--- config.mk ---
export PLATFORM = asap7
export DESIGN_NAME = clock_time_keeper
export DESIGN_NICKNAME = d
export VERILOG_FILES = /design/src/rtl/clock_time_keeper.sv
export SDC_FILE = /design/constraint.sdc
export NUM_CORES = 1
export LEC_CHECK = 0
export ABC_AREA = 0
export BUFFER_PORTS_ARGS = -buffer_cell BUFx2_ASAP7_75t_R
export CAP_MARGIN = 20
export CORE_MARGIN = 0.5
export CORE_UTILIZATION = 56
export CORNER = WC
export DETAILED_ROUTE_END_ITERATION = 12
export HOLD_SLACK_MARGIN = 10.0
export PLACE_DENSITY = 0.81
export SETUP_SLACK_MARGIN = 10.0
export SLEW_MARGIN = 20
export SYNTH_ARGS = -nofsm -noshare
export SYNTH_HDL_FRONTEND = slang
export SYNTH_SLANG_ARGS = --single-unit
--- constraint.sdc ---
# times in ps, capacitances in fF
create_clock -name CLK -period 640 [get_ports CLK]
set_clock_uncertainty 15 [all_clocks]
set_input_delay 128 -clock CLK [delete_from_list [all_inputs] [get_ports CLK]]
set_output_delay 128 -clock CLK [all_outputs]
set_load 1 [all_outputs]
--- src/rtl/clock_time_keeper.sv ---
// ============================================================================
// Module   : clock_time_keeper
// Brief    : BCD time-of-day counter driven by a divided tick clock, with
//            synchronous validated load and run/hold control.
//            Optional 12-hour mode with PM flag: define CLOCK_12H_EN.
// Revision : 1.0 - initial release
// ============================================================================
`default_nettype none

module clock_time_keeper #(
    parameter int TICKS_PER_SEC = 1000,
    parameter int CNT_W         = 10
) (
    input  logic       CLK,
    input  logic       RST,
    input  logic       Tick_In,
    input  logic       Run,
    input  logic       Load,
    input  logic [7:0] Load_Hour,
    input  logic [7:0] Load_Min,
    input  logic [7:0] Load_Sec,
`ifdef CLOCK_12H_EN
    input  logic       Load_PM,
    output logic       PM,
`endif
    output logic [7:0] Hour,
    output logic [7:0] Min,
    output logic [7:0] Sec,
    output logic       Sec_Pulse,
    output logic       Load_Err
);

    localparam logic [CNT_W-1:0] c_CNT_LAST = CNT_W'(TICKS_PER_SEC - 1);
`ifdef CLOCK_12H_EN
    localparam logic [7:0] c_HOUR_RST = 8'h12;
`else
    localparam logic [7:0] c_HOUR_RST = 8'h00;
`endif

    logic             r_s1, r_s2, r_s3;
    logic [CNT_W-1:0] r_cnt;
    logic [7:0]       r_hour, r_min, r_sec;
    logic             r_sec_pulse, r_load_err;
`ifdef CLOCK_12H_EN
    logic             r_pm;
    logic             w_pm_next;
`endif

    logic       w_tick, w_step, w_cnt_last, w_sec_carry;
    logic       w_min_carry, w_hour_carry, w_load_ok;
    logic [7:0] w_sec_next, w_min_next, w_hour_next;

    function automatic logic [7:0] bcd_inc(input logic [7:0] v);
        if (v[3:0] == 4'd9)
            return {v[7:4] + 4'd1, 4'd0};
        else
            return {v[7:4], v[3:0] + 4'd1};
    endfunction

    // Both digits must be decimal; BCD then orders like plain binary.
    function automatic logic bcd_ok(input logic [7:0] v, input logic [7:0] lim);
        return (v[7:4] <= 4'd9) && (v[3:0] <= 4'd9) && (v < lim);
    endfunction

    always_comb begin
        w_tick       = r_s2 & ~r_s3;
        w_step       = w_tick & Run & ~Load;
        w_cnt_last   = (r_cnt == c_CNT_LAST);
        w_sec_carry  = w_step & w_cnt_last;
        w_min_carry  = (r_sec == 8'h59);
        w_hour_carry = w_min_carry & (r_min == 8'h59);
        w_sec_next   = w_min_carry ? 8'h00 : bcd_inc(r_sec);
        w_min_next   = (r_min == 8'h59) ? 8'h00 : bcd_inc(r_min);
`ifdef CLOCK_12H_EN
        w_hour_next  = (r_hour == 8'h12) ? 8'h01 : bcd_inc(r_hour);
        w_pm_next    = r_pm ^ (r_hour == 8'h11);
        w_load_ok    = bcd_ok(Load_Sec, 8'h60) && bcd_ok(Load_Min, 8'h60) &&
                       bcd_ok(Load_Hour, 8'h13) && (Load_Hour != 8'h00);
`else
        w_hour_next  = (r_hour == 8'h23) ? 8'h00 : bcd_inc(r_hour);
        w_load_ok    = bcd_ok(Load_Sec, 8'h60) && bcd_ok(Load_Min, 8'h60) &&
                       bcd_ok(Load_Hour, 8'h24);
`endif
    end

    always_ff @(posedge CLK or negedge RST) begin
        if (!RST) begin
            r_s1        <= 1'b0;
            r_s2        <= 1'b0;
            r_s3        <= 1'b0;
            r_cnt       <= '0;
            r_hour      <= c_HOUR_RST;
            r_min       <= 8'h00;
            r_sec       <= 8'h00;
            r_sec_pulse <= 1'b0;
            r_load_err  <= 1'b0;
`ifdef CLOCK_12H_EN
            r_pm        <= 1'b0;
`endif
        end else begin
            // Synchronizer runs regardless of Run so no stale edge is seen later.
            r_s1        <= Tick_In;
            r_s2        <= r_s1;
            r_s3        <= r_s2;
            r_sec_pulse <= w_sec_carry;
            r_load_err  <= Load & ~w_load_ok;
            if (Load) begin
                if (w_load_ok) begin
                    r_hour <= Load_Hour;
                    r_min  <= Load_Min;
                    r_sec  <= Load_Sec;
                    r_cnt  <= '0;
`ifdef CLOCK_12H_EN
                    r_pm   <= Load_PM;
`endif
                end
            end else if (w_sec_carry) begin
                r_cnt <= '0;
                r_sec <= w_sec_next;
                if (w_min_carry)
                    r_min <= w_min_next;
                if (w_hour_carry) begin
                    r_hour <= w_hour_next;
`ifdef CLOCK_12H_EN
                    r_pm   <= w_pm_next;
`endif
                end
            end else if (w_step) begin
                r_cnt <= r_cnt + 1'b1;
            end
        end
    end

    assign Hour      = r_hour;
    assign Min       = r_min;
    assign Sec       = r_sec;
    assign Sec_Pulse = r_sec_pulse;
    assign Load_Err  = r_load_err;
`ifdef CLOCK_12H_EN
    assign PM        = r_pm;
`endif

endmodule

`default_nettype wire
Word-level counts from Yosys, hierarchy flattened
Cells that the tools add are included.
{"block": "word_totals", "ff_bits": 39}
{"block": "op_classes", "addsub": 7, "order_cmp": 9, "eq_ne": 8, "mux": 21, "bitwise_logic": 9, "n_reduce_logical": 22}
{"operator": "8-bit two-way mux", "count": 17}
{"operator": "10-bit two-way mux", "count": 4}
{"operator": "4-bit by 1-bit adder with 4-bit output (second input constant)", "count": 6}
{"operator": "4-bit less-or-equal comparator (second input constant)", "count": 6}
{"operator": "8-bit by 7-bit equality test with 1-bit output (second input constant)", "count": 2}
{"operator": "8-bit by 7-bit < comparator with 1-bit output (second input constant)", "count": 2}
{"operator": "4-bit equality test (second input constant)", "count": 3}
{"operator": "3-bit nonzero test", "count": 4}
{"operator": "10-bit by 1-bit adder with 10-bit output (second input constant)", "count": 1}
{"operator": "10-bit equality test (second input constant)", "count": 1}
{"operator": "3-bit AND reduction", "count": 3}
{"operator": "8-bit by 6-bit equality test with 1-bit output (second input constant)", "count": 1}
{"operator": "1-bit logical AND", "count": 8}
{"operator": "8-bit by 6-bit < comparator with 1-bit output (second input constant)", "count": 1}
{"operator": "4-bit AND reduction", "count": 2}
{"operator": "1-bit bitwise AND", "count": 6}
{"operator": "2-bit nonzero test", "count": 3}
{"operator": "2-bit AND reduction", "count": 2}
{"operator": "1-bit inverter", "count": 3}
{"operator": "2-bit by 1-bit != test with 1-bit output (second input constant)", "count": 1}

Depth between registers and ports, before layout
Gate-level depths: netlist of the first run.
{"block": "logic_depth", "depth_word": 7, "depth_mapped": 9, "ltp_nobuf": 6}

Least setup slack after synthesis of the first run
Ideal clock, no wire load.
{"block": "synth_path", "path_kind": "input to register", "start": "input Run", "end": "register r_min[6] (netlist: Min[6])", "setup_ps": 34.1, "arrival_time_ps": 474.0, "required_time_ps": 590.9, "path_slack_ps": 116.9, "cell_stages": 9, "path_cell_list": "INVx1 -> OR4x1 -> BUFx6f -> OR5x1 -> BUFx6f -> OA21x2 -> BUFx3 -> NAND2x1 -> OA21x2"}
{"block": "synth_via", "elab_chain_len": 5}
{"element": "from (decl)", "line": "17", "source": "input logic Run,"}
{"element": "1-bit bitwise AND (2 in series)", "line": "67", "source": "w_step = w_tick & Run & ~Load;"}
{"element": "1-bit bitwise AND", "line": "69", "source": "w_sec_carry = w_step & w_cnt_last;"}
{"element": "2-bit nonzero test (no line)"}
{"element": "4-bit AND reduction (no line)"}
{"element": "to (signal assigned)", "line": "110", "source": "r_min <= Load_Min;"}
{"element": "to (signal assigned)", "line": "121", "source": "r_min <= w_min_next;"}
{"element": "to (decl)", "line": "42", "source": "logic [7:0] r_hour, r_min, r_sec;"}
No other way between the ends.
A chain may end at the register's enable or synchronous reset.

Worst setup path after layout of the first run
{"block": "layout_path", "start": "register r_cnt[0]", "end": "register r_sec[3] (netlist: Sec[3])"}
{"block": "layout_via", "elab_chain_len": 4}
{"element": "from (decl)", "line": "41", "source": "logic [CNT_W-1:0] r_cnt;"}
{"element": "from (signal assigned)", "line": "129", "source": "r_cnt <= r_cnt + 1'b1;"}
{"element": "10-bit equality test", "line": "68", "source": "w_cnt_last = (r_cnt == c_CNT_LAST);"}
{"element": "1-bit bitwise AND", "line": "69"}
{"element": "2-bit nonzero test (no line)"}
{"element": "2-bit AND reduction (no line)"}
{"element": "to (signal assigned)", "line": "111", "source": "r_sec <= Load_Sec;"}
{"element": "to (signal assigned)", "line": "119", "source": "r_sec <= w_sec_next;"}
{"element": "to (decl)", "line": "42"}
No other way between the ends.

==> results of run 1 <==
==> power groups by stage <==
stage,clock (mW),sequential (mW),combinational [mW]
finish,0.0340,0.0654,0.0396
global route,0.0359,0.0660,0.0416
CTS,0.0341,0.0653,0.0394
detailed placement,0,0.0667,0.0392
global placement,0,0.0664,0.0388
floorplan,0,0.0648,0.0315
==> cells in the mapped netlist (5+ instances only) <==
cell type and count:
AND3x1 9, AND2x2 12, OR3x1 17, BUFx2 6, INVx2 7, AO221x1 7
OAI21x1 11, BUFx6f 5, AO32x1 7, INVx1 35, OR4x2 5, AOI21x1 5
OR4x1 10, NAND2x1 11, OR2x2 5, NOR2x1 9, DFFASRHQNx1 39, OA21x2 23
AO21x1 25
==> per-stage QoR <==
step,hold WS [ps],utilization (%),worst slack (ps)
after CTS,21.1,67.3,112
after global placement,53.9,66.1,94.5
after global routing,15.0,67.3,93.0
final,22.8,67.3,111
after floorplan,52.2,-,117
after detailed placement,54.5,66.1,91.6
==> cell families after synthesis <==
logic type	count (synthesis)	synth area share, %
AO/OA/AOI/OAI	91	27.3
AND/OR/NAND/NOR	83	20.4
buffers and inverters	59	10.1
flip-flops	39	39.5
XOR/XNOR	6	2.57
other	1	0.117
==> path summary, 6_finish.rpt <==
path,from,endpoint,slack (ps)
setup / recovery,r_cnt[0],Sec[3],111
hold / removal,Tick_In,r_s1,23
setup reg to reg,r_cnt[0],Sec[3],111
hold reg to reg,r_s1,r_s2,53
max in group asynchronous,RST,Min[4],413
min in group asynchronous,RST,Sec[5],51
==> layer usage <==
metal  track usage [%]  vias up  share of wire, %
M1                   -     1117                 -
M2                26.3     1632                36
M3                21.4      225                50
M4                2.98       38                11
M5                3.00        0               2.9
M6                   0        0                 0
M7                   0        -                 0
==> flip-flops by register name (all words and copies together) (netlist names) <==
signal,cells
Load_Err,1
Sec_Pulse,1
Min,8
r_s1,1
Sec,8
Hour,8
r_cnt,10
r_s2,1
r_s3,1
==> cell type report <==
| cell class | count | area, µm² |
|---|---|---|
| Clock inverter | 1 | 0.0875 |
| Sequential cell | 39 | 14.8 |
| Tie cell | 39 | 1.71 |
| Tap cell | 60 | 1.75 |
| Fill cell | 385 | 21.5 |
| Timing Repair Buffer | 58 | 4.23 |
| Multi-Input combinational cell | 180 | 18.9 |
| Clock buffer | 7 | 0.714 |
| Inverter | 43 | 2.03 |
==> flow_summary_export.csv, run 1 <==
group,metric,value,unit
run_status,status,"finished clean",
place,dpl_cell_area,43.3,µm²
critical_path,slowest_delay,124,ps
global_route,gr-usage-all-layers,11.0,%
critical_path,critPathArrivalTime,567,ps
global_route,grt_pass1_vias,2833,
floorplan,die_h,9.18,µm
layout,num_antenna_cells,0,
global_route,grt_pass1_wl,1220,µm
place,portBuffers,54,
synthesis,synth.largest_area_cell,"DFFASRHQNx1",
drt,first_pass_iters,4,
floorplan,dieArea,84.2,µm²
power,pwr-share-clk,24.5,%
synthesis,synth_cells,279,
drt,wl_per_cell,1.72,µm
clock_tree,cts_root_buffer,"BUFx2",
sta,period_minus_slack,529,ps
drt,dr_total_vias,3012,
power,power,0.139,mW
drt,wl_m4,80,µm
clock_tree,clk_latency,80,ps
synthesis,yosys.area.top_type_share,39.5,%
power,sw_frac_of_total,33.4,%
layout,design_area,44.1,µm²
clock_tree,cts_made_buffers,5,
power,power_density,3150,nW/µm²
place,place_congestion,0.526,
critical_path,cpMaxStageDelayCell,"DFFASRHQNx1",
critical_path,cp_top_family,"simple AND/OR/NAND/NOR gates",
floorplan,fp-row-count,30,
clock_tree,cts_setup_buffers,0,
synthesis,async_flop_share,100,%
sta,final-setup-viol-count,0,
critical_path,cp.depth,5,
critical_path,required,678,ps
critical_path,cp_cell_sequence,"OR3x1 > OR5x1 > NAND2x1 > AO33x2 > OR2x2",
critical_path,r2r_cells,5,
drt,via_per_inst,7.05,
clock_tree,cts_tree,"built",
synthesis,synth_area_leaders,"DFFASRHQNx1 (39%), OA21x2 (6.3%), AO21x1 (5.8%)",
clock_tree,cts_resized,0,
place,dp_hpwl,561,µm
clock_tree,cts_hold_buf,0,
drt,antenna_left,0,
drt,wl,736,µm
drt,wl_m3,368,µm
floorplan,start_util,57.1,%
drt,drc,0,
floorplan,die_x,9.18,µm
drt,drtIter0Drc,99,
layout,final_cell_mix,"BUFx2 (63), DFFASRHQNx1 (39), TIEHIx1 (39), INVx1 (35), AO21x1 (25)",
power,ir_drop,1.13,mV
sta,tns,0,ps
sta,rsz0062_at_grt,"no",
critical_path,endpoint_kind,"register",
floorplan,coreArea,65.6,µm²
place,post-place-cells,419,
synthesis,avgSynthCellArea,0.134,µm²
sta,fin_crit_sh,82.7,%
sta,hold_violations,0,
power,seqPwrFrac,47.0,%
synthesis,synth_area,37.5,µm²
layout,nets,395,
drt,drt-m2-wl,266,µm
sta,slew_headroom,32.4,%
clock_tree,h-tree-depth,2,
power,p_leak,438,nW
worst_hold_path,holdPathStages,1,
power,pwr-share-comb,28.5,%
layout,final_common_cell,"BUFx2",
clock_tree,clockBufferDepth,2,
run,maxCapViolCount,0,
synthesis,synth.distinct_cells,37,
clock_tree,cts_sinks,39,
synthesis,ys_warn_count,1,
power,internal-power,0.0921,mW
layout,final_layout_size_suffix_gt1_share,36.2,%
clock_tree,path_clk_slew,58,ps
sta,drv_slew,0,
global_route,overflow,0,
critical_path,worstSetupStartpointType,"register",
synthesis,synth-seq-area-share,39.5,%
sta,worstMarginPinSlew,216,ps
layout,stdcell_count,427,
global_route,grt_max_degree,37,
layout,area_growth,17.9,%
floorplan,pin_count,55,
synthesis,synth_seq_cells,39,
sta,clock.fmax,1.89,GHz
critical_path,crit_buf_inv,0,
synthesis,synthFlopType,"DFFASRHQNx1",
worst_hold_path,hold_path_class,"input port to register",
critical_path,cp_max_fo,12,
power,power_switching,0.0465,mW
critical_path,crit_type,"register to register",
No activity file was read; power rests on OpenSTA's default activity.
==> run 2: changes to the inputs <==
- ABC_AREA: 0 -> 1
- CORE_UTILIZATION: 56 -> 52
- PLACE_DENSITY: 0.81 -> 0.78
- clock period: 640 -> 473 ps (I/O delays scaled with it)
==> flow_summary_export.csv, run 2 <==
group,metric,value,unit
global_route,grt_max_degree,29,
global_route,overflow,0,
place,dpl_cell_area,51.6,µm²
critical_path,critPathArrivalTime,472,ps
critical_path,reg2reg_slack,40,ps
sta,setup_ws,40.4,ps
layout,nets,463,
clock_tree,cts_root_buffer,"BUFx2",
run,maxCapViolCount,0,
synthesis,synthFlopType,"DFFASRHQNx1",
critical_path,cp_top_family,"simple AND/OR/NAND/NOR gates",
floorplan,die_x,10.2,µm
drt,wl_per_cell,1.60,µm
critical_path,required,512,ps
floorplan,dieArea,104,µm²
power,sw_frac_of_total,40.9,%
synthesis,synth_area,44.1,µm²
synthesis,synth-compound-area-share,28.1,%
sta,whs,17.8,ps
place,portBuffers,54,
drt,antenna_left,0,
clock_tree,path_clk_slew,64,ps
layout,design_area,52.4,µm²
place,dp_hpwl,645,µm
synthesis,ys_warn_count,1,
critical_path,cp_cell_sequence,"INVx3 > NAND2x1 > NOR2x1 > INVx1 > OAI21x1 > NAND2x2 > NOR2x1 > OAI21x1 > OAI21x1",
clock_tree,h-tree-depth,2,
synthesis,async_flop_share,100,%
power,p_leak,563,nW
layout,largest-register,"r_cnt",
place,place_congestion,0.540,
global_route,grt_pass1_vias,3070,
drt,wl,803,µm
synthesis,synthAdderAreaFrac,0,%
global_route,grt_pass1_wl,1370,µm
layout,final_layout_size_suffix_gt1_share,29.9,%
drt,dr_total_vias,3174,
synthesis,yosys.area_share.simple,24.5,%
critical_path,crit_start,"Min[4]",
floorplan,start_util,54.3,%
clock_tree,cts_setup_buffers,0,
critical_path,crit_path_frequent_cell,"OAI21x1",
critical_path,crit_type,"register to register",
critical_path,crit_buf_inv,2,
power,internal-power,0.0887,mW
drt,wl_m3,390,µm
drt,drtIter0Drc,44,
power,power,0.151,mW
synthesis,avgSynthCellArea,0.133,µm²
clock_tree,cts_sinks,39,
synthesis,yosys.area.top_type_share,33.5,%
synthesis,yosysMostFrequentCell,"OAI21x1",
layout,largest_reg_flops,10,
synthesis,synth_common_cells,"OAI21x1 (72), NAND2x1 (49), DFFASRHQNx1 (39)",
layout,register_area,14.8,µm²
clock_tree,cts_tree,"built",
synthesis,synth_seq_cells,39,
power,power_switching,0.0617,mW
global_route,gr-usage-all-layers,10.5,%
layout,fillers,477,
floorplan,coreArea,81.3,µm²
drt,drc,0,
worst_hold_path,min-delay-start,"Load_Hour[6]",
clock_tree,clockBufferDepth,2,
layout,final_common_cell,"OAI21x1",
sta,clock.fmax,2.31,GHz
floorplan,pin_count,55,
synthesis,synth-seq-area-share,33.5,%
sta,rsz0062_at_grt,"no",
clock_tree,cts_made_buffers,5,
sta,fin_crit_sh,91.5,%
drt,first_pass_iters,3,
critical_path,cpMaxStageDelayCell,"DFFASRHQNx1",
synthesis,synth.distinct_cells,28,
power,power_density,2880,nW/µm²
worst_hold_path,holdPathEnd,"Hour[6]",
power,seqPwrFrac,40.9,%
power,pwr-share-comb,34.1,%
critical_path,endpoint_kind,"register",
critical_path,rr_startpoint,"Min[4]",
drt,via_per_inst,6.34,
critical_path,r2r_cells,9,
critical_path,slowest_delay,114,ps
place,place_worst_setup_slack,25.1,ps
layout,num_antenna_cells,0,
sta,drv_slew,0,
critical_path,worstSetupStartpointType,"register",
layout,final_cell_mix,"OAI21x1 (72), BUFx2 (67), NAND2x1 (49), DFFASRHQNx1 (39), TIEHIx1 (39)",
synthesis,synth_comb_area_leader,"compound AO/OA/AOI/OAI gates",
drt,drt-m2-wl,316,µm
power,ir_drop,1.16,mV
floorplan,die_h,10.2,µm
clock_tree,clk_latency,83,ps
synthesis,synth_area_leaders,"DFFASRHQNx1 (34%), OAI21x1 (19%), NAND2x1 (9.7%)",
power,pwr-share-clk,24.9,%
synthesis,synthXorXnorAreaFrac,6.91,%
synthesis,synth_cells,332,
floorplan,fp-row-count,33,
critical_path,worstReg2RegEnd,"Hour[5]",
layout,area_growth,18.8,%
sta,worstMarginPinSlew,181,ps
worst_hold_path,holdPathStages,3,
sta,period_minus_slack,433,ps
sta,tns,0,ps
worst_hold_path,hold_path_class,"input port to register",
synthesis,synth.largest_area_cell,"DFFASRHQNx1",
sta,slew_headroom,43.3,%
drt,wl_m4,78,µm
critical_path,cp_max_fo,5,
sta,final-setup-viol-count,0,
run_status,status,"finished clean",
sta,hold_violations,0,
layout,multi_input_area,26.2,µm²
-- run 2: changes by cell type after synthesis, sizes merged, moves of 4 or more --
cell	change
BUF	-8
AOI22	+14
AO21	-20
AO32	-7
NOR2	+22
NAND2	+42
OR2	-4
OAI21	+61
OR4	-13
AO221	-7
XOR2	+15
OA21	-15
OR3	-16
-- run 2: cell families (layout without fill, tap and decap cells) --
kind of cell    count (synthesis)  in the layout
compound gates                105            105
xor+xnor                       19             19
buf+inv                        54            119
flops                          39             39
other cells                     1             39
simple gates                  114            114
-- run 2: worst max path at each step --
stage          endpoint  slack (ps)  cells past startpoint
2_1_floorplan   Hour[2]          46                      8
3_3_place_gp   r_cnt[9]          27                      9
3_5_place_dp   r_cnt[9]          25                      9
4_1_cts          Min[4]          40                      8
5_1_grt         Hour[4]          19                      9
6_report        Hour[5]          40                      9
-- run 2: through the flow --
stage          instances  utilization [%]
2_1_floorplan        370                -
3_3_place_gp         490             63.5
3_5_place_dp         490             63.5
4_1_cts              499             64.3
5_1_grt              501             64.5
6_report             501             64.5
-- run 2: final cells by class --
cell class	instances	area share (%)
inverters	46	4.28
well taps	66	3.67
tie cells	39	3.25
multi-input cells	238	50.1
flip-flops and latches	39	28.2
clock buffers	6	0.834
repair buffers	65	9.43
clock inverters	2	0.278
-- run 2: routing by layer --
metal  vias to the layer above  GRT usage (%)  part of all wire, %
M4                          31           2.13                  9.7
M3                         191           20.6                   49
M6                           0              0                    0
M5                           0           2.54                  2.4
M7                           -              0                    0
M2                        1710           26.2                   39
M1                        1242              -                    -
-- run 2: worst reg2reg max path, stage by stage (launching register included) --
cell,delay [ps]
DFFASRHQNx1,114
INVx3,27
NAND2x1,25
NOR2x1,48
INVx1,27
OAI21x1,28
NAND2x2,31
NOR2x1,25
OAI21x1,37
OAI21x1,30
-- run 2: timing repair --
item / 4_1_cts / 5_1_grt
hold buffers: 1 / 2
resized for setup: 0 / 0
endpoints found under the hold margin: 1 / 2
-- run 2: power by group through the flow --
stage                     Clock [mW]  Sequential [mW]  Combinational, mW
after floorplan                    0           0.0626             0.0398
after global placement             0           0.0633             0.0508
after detailed placement           0           0.0635             0.0511
after CTS                     0.0383           0.0619             0.0514
after global routing          0.0411           0.0625             0.0543
final                         0.0376           0.0618             0.0515
==> run 3: changes to the inputs <==
==> constraint.sdc (replaced) <==
# times in ps, capacitances in fF
create_clock -name CLK -period 473 [get_ports CLK]
set_clock_uncertainty 15 [all_clocks]
set_input_delay 0 -clock CLK [delete_from_list [all_inputs] [get_ports CLK]]
set_output_delay 0 -clock CLK [all_outputs]
set_load 10 [all_outputs]
==> flow_summary_export.csv, run 3 (same netlist as run 2, synthesis figures left out) <==
group,metric,value,unit
run_status,status,"finished clean",
clock_tree,cts_tree,"built",
layout,final_common_cell,"BUFx2",
global_route,gr-usage-all-layers,12.0,%
critical_path,rr_startpoint,"Sec[0]",
global_route,m2_usage,27.5,%
layout,area_growth,40.2,%
global_route,grtUsagem3,25.9,%
layout,nets,588,
clock_tree,cts_made_buffers,5,
global_route,busiest_layer,"M2",
critical_path,cpMaxStageDelayCell,"DFFASRHQNx1",
place,dpl_cell_area,51.9,µm²
drt,drtIter0Drc,31,
critical_path,crit_type,"register to register",
clock_tree,clockBufferDepth,2,
clock_tree,path_clk_slew,65,ps
drt,wl_per_cell,1.58,µm
clock_tree,cts_resized,0,
drt,first_pass_iters,2,
floorplan,coreArea,81.3,µm²
power,power,0.185,mW
clock_tree,clk_latency,84,ps
critical_path,reg2reg_slack,18,ps
floorplan,fp-row-count,33,
global_route,use_m4,2.41,%
clock_tree,h-tree-depth,2,
place,dp_hpwl,657,µm
global_route,grt_max_degree,29,
sta,slew_headroom,42.3,%
layout,largest_reg_flops,10,
global_route,overflow,0,
layout,final_cell_mix,"BUFx2 (190), OAI21x1 (72), NAND2x1 (49), DFFASRHQNx1 (39), TIEHIx1 (39)",
critical_path,r2r_cells,9,
critical_path,cp_max_fo,4,
power,power_density,3000,nW/µm²
power,ir_drop,1.19,mV
layout,fillers,419,
global_route,grt_pass1_wl,1590,µm
sta,drv_slew,0,
sta,clock.fmax,2.20,GHz
worst_hold_path,hold_path_class,"input port to register",
drt,drc,0,
sta,worstMarginPinSlew,185,ps
floorplan,die_x,10.2,µm
critical_path,slowest_delay,127,ps
floorplan,pin_count,55,
place,portBuffers,54,
power,p_leak,710,nW
drt,drt-m2-wl,347,µm
drt,antenna_left,0,
worst_hold_path,min-delay-start,"Load_Hour[3]",
sta,rsz0062_at_grt,"yes",
drt,wl,986,µm
floorplan,die_h,10.2,µm
sta,hold_violations,0,
critical_path,worstReg2RegEnd,"Min[5]",
run,maxCapViolCount,0,
critical_path,crit_path_frequent_cell,"OAI21x1",
sta,whs,11.1,ps
sta,final-setup-viol-count,0,
layout,num_antenna_cells,0,
critical_path,cp_cell_sequence,"INVx4 > NAND2x2 > OAI21x1 > NAND2x2 > NOR2x1 > INVx1 > OAI21x1 > OAI21x1 > BUFx2",
layout,design_area,61.8,µm²
drt,wl_m3,527,µm
layout,largest-register,"r_cnt",
sta,tns,0,ps
critical_path,endpoint_kind,"register",
sta,period_minus_slack,455,ps
layout,post-route-util,76.0,%
critical_path,critPathArrivalTime,495,ps
layout,final_layout_size_suffix_gt1_share,45.5,%
sta,fin_crit_sh,96.1,%
worst_hold_path,holdPathEnd,"Hour[3]",
place,place_congestion,0.544,
clock_tree,cts_root_buffer,"BUFx2",
worst_hold_path,holdPathStages,6,
global_route,grt_pass1_vias,3674,
floorplan,dieArea,104,µm²
clock_tree,cts_sinks,39,
critical_path,required,514,ps
drt,dr_total_vias,3839,
floorplan,start_util,54.3,%
critical_path,worstSetupStartpointType,"register",
drt,via_per_inst,6.13,
drt,wl_m4,92,µm
==> run 3: cell types whose count changed in the layout (fill, tap and decap cells not counted), sizes merged <==
cell / delta
BUF: +125
==> run 3: worst max-delay path, delay by kind of cell (launching register included) <==
kind            cells  cell delay (ps)
compound gates      3               73
buf+inv             3              103
flops               1              127
simple gates        3              106
==> run 3: metal layers <==
metal / up-vias / part of all wire (%)
M1: 1492 / -
M5: 0 / 1.9
M7: - / 0
M6: 0 / 0
M4: 34 / 9.3
M3: 222 / 53
M2: 2091 / 35
==> run 3: worst max-delay path by stage <==
stage	from	to	slack (ps)
floorplan	Sec[4]	Hour[4]	14
global placement	Min[4]	Hour[4]	40
detailed placement	Min[4]	Hour[6]	30
CTS	r_cnt[4]	Hour[0]	15
global route	Sec[0]	Min[5]	5
finish	Sec[0]	Min[5]	18
==> run 3: where the power goes <==
part	leakage, nW	switching (mW)	internal [mW]
Clock	11.8	0.0283	0.0175
Combinational	621	0.0433	0.0356
Sequential	77.5	0.00468	0.0554
Total	710	0.0762	0.109
==> run 3: area by class of cell <==
class	count	area, µm²	area share, %
multi-input combinational	238	26.2	42.4
sequential	39	14.8	23.9
timing repair buffer	190	14.2	22.9
inverter	46	2.25	3.63
tap	66	1.92	3.11
tie	39	1.71	2.76
clock buffer	6	0.569	0.920
clock inverter	2	0.175	0.283
==> run 3: timing repair <==
item                       CTS  global route
setup endpoints to repair    0            20
hold endpoints to repair    71            11
hold buffers               102            10
setup buffers                0            14
==> run 3: per-stage QoR <==
stage | std cells | setup WS (ps)
final | 626 | 18.4
after global routing | 626 | 5.40
after CTS | 602 | 14.7
after detailed placement | 492 | 29.7
after global placement | 490 | 40.4
after floorplan | 370 | 13.6
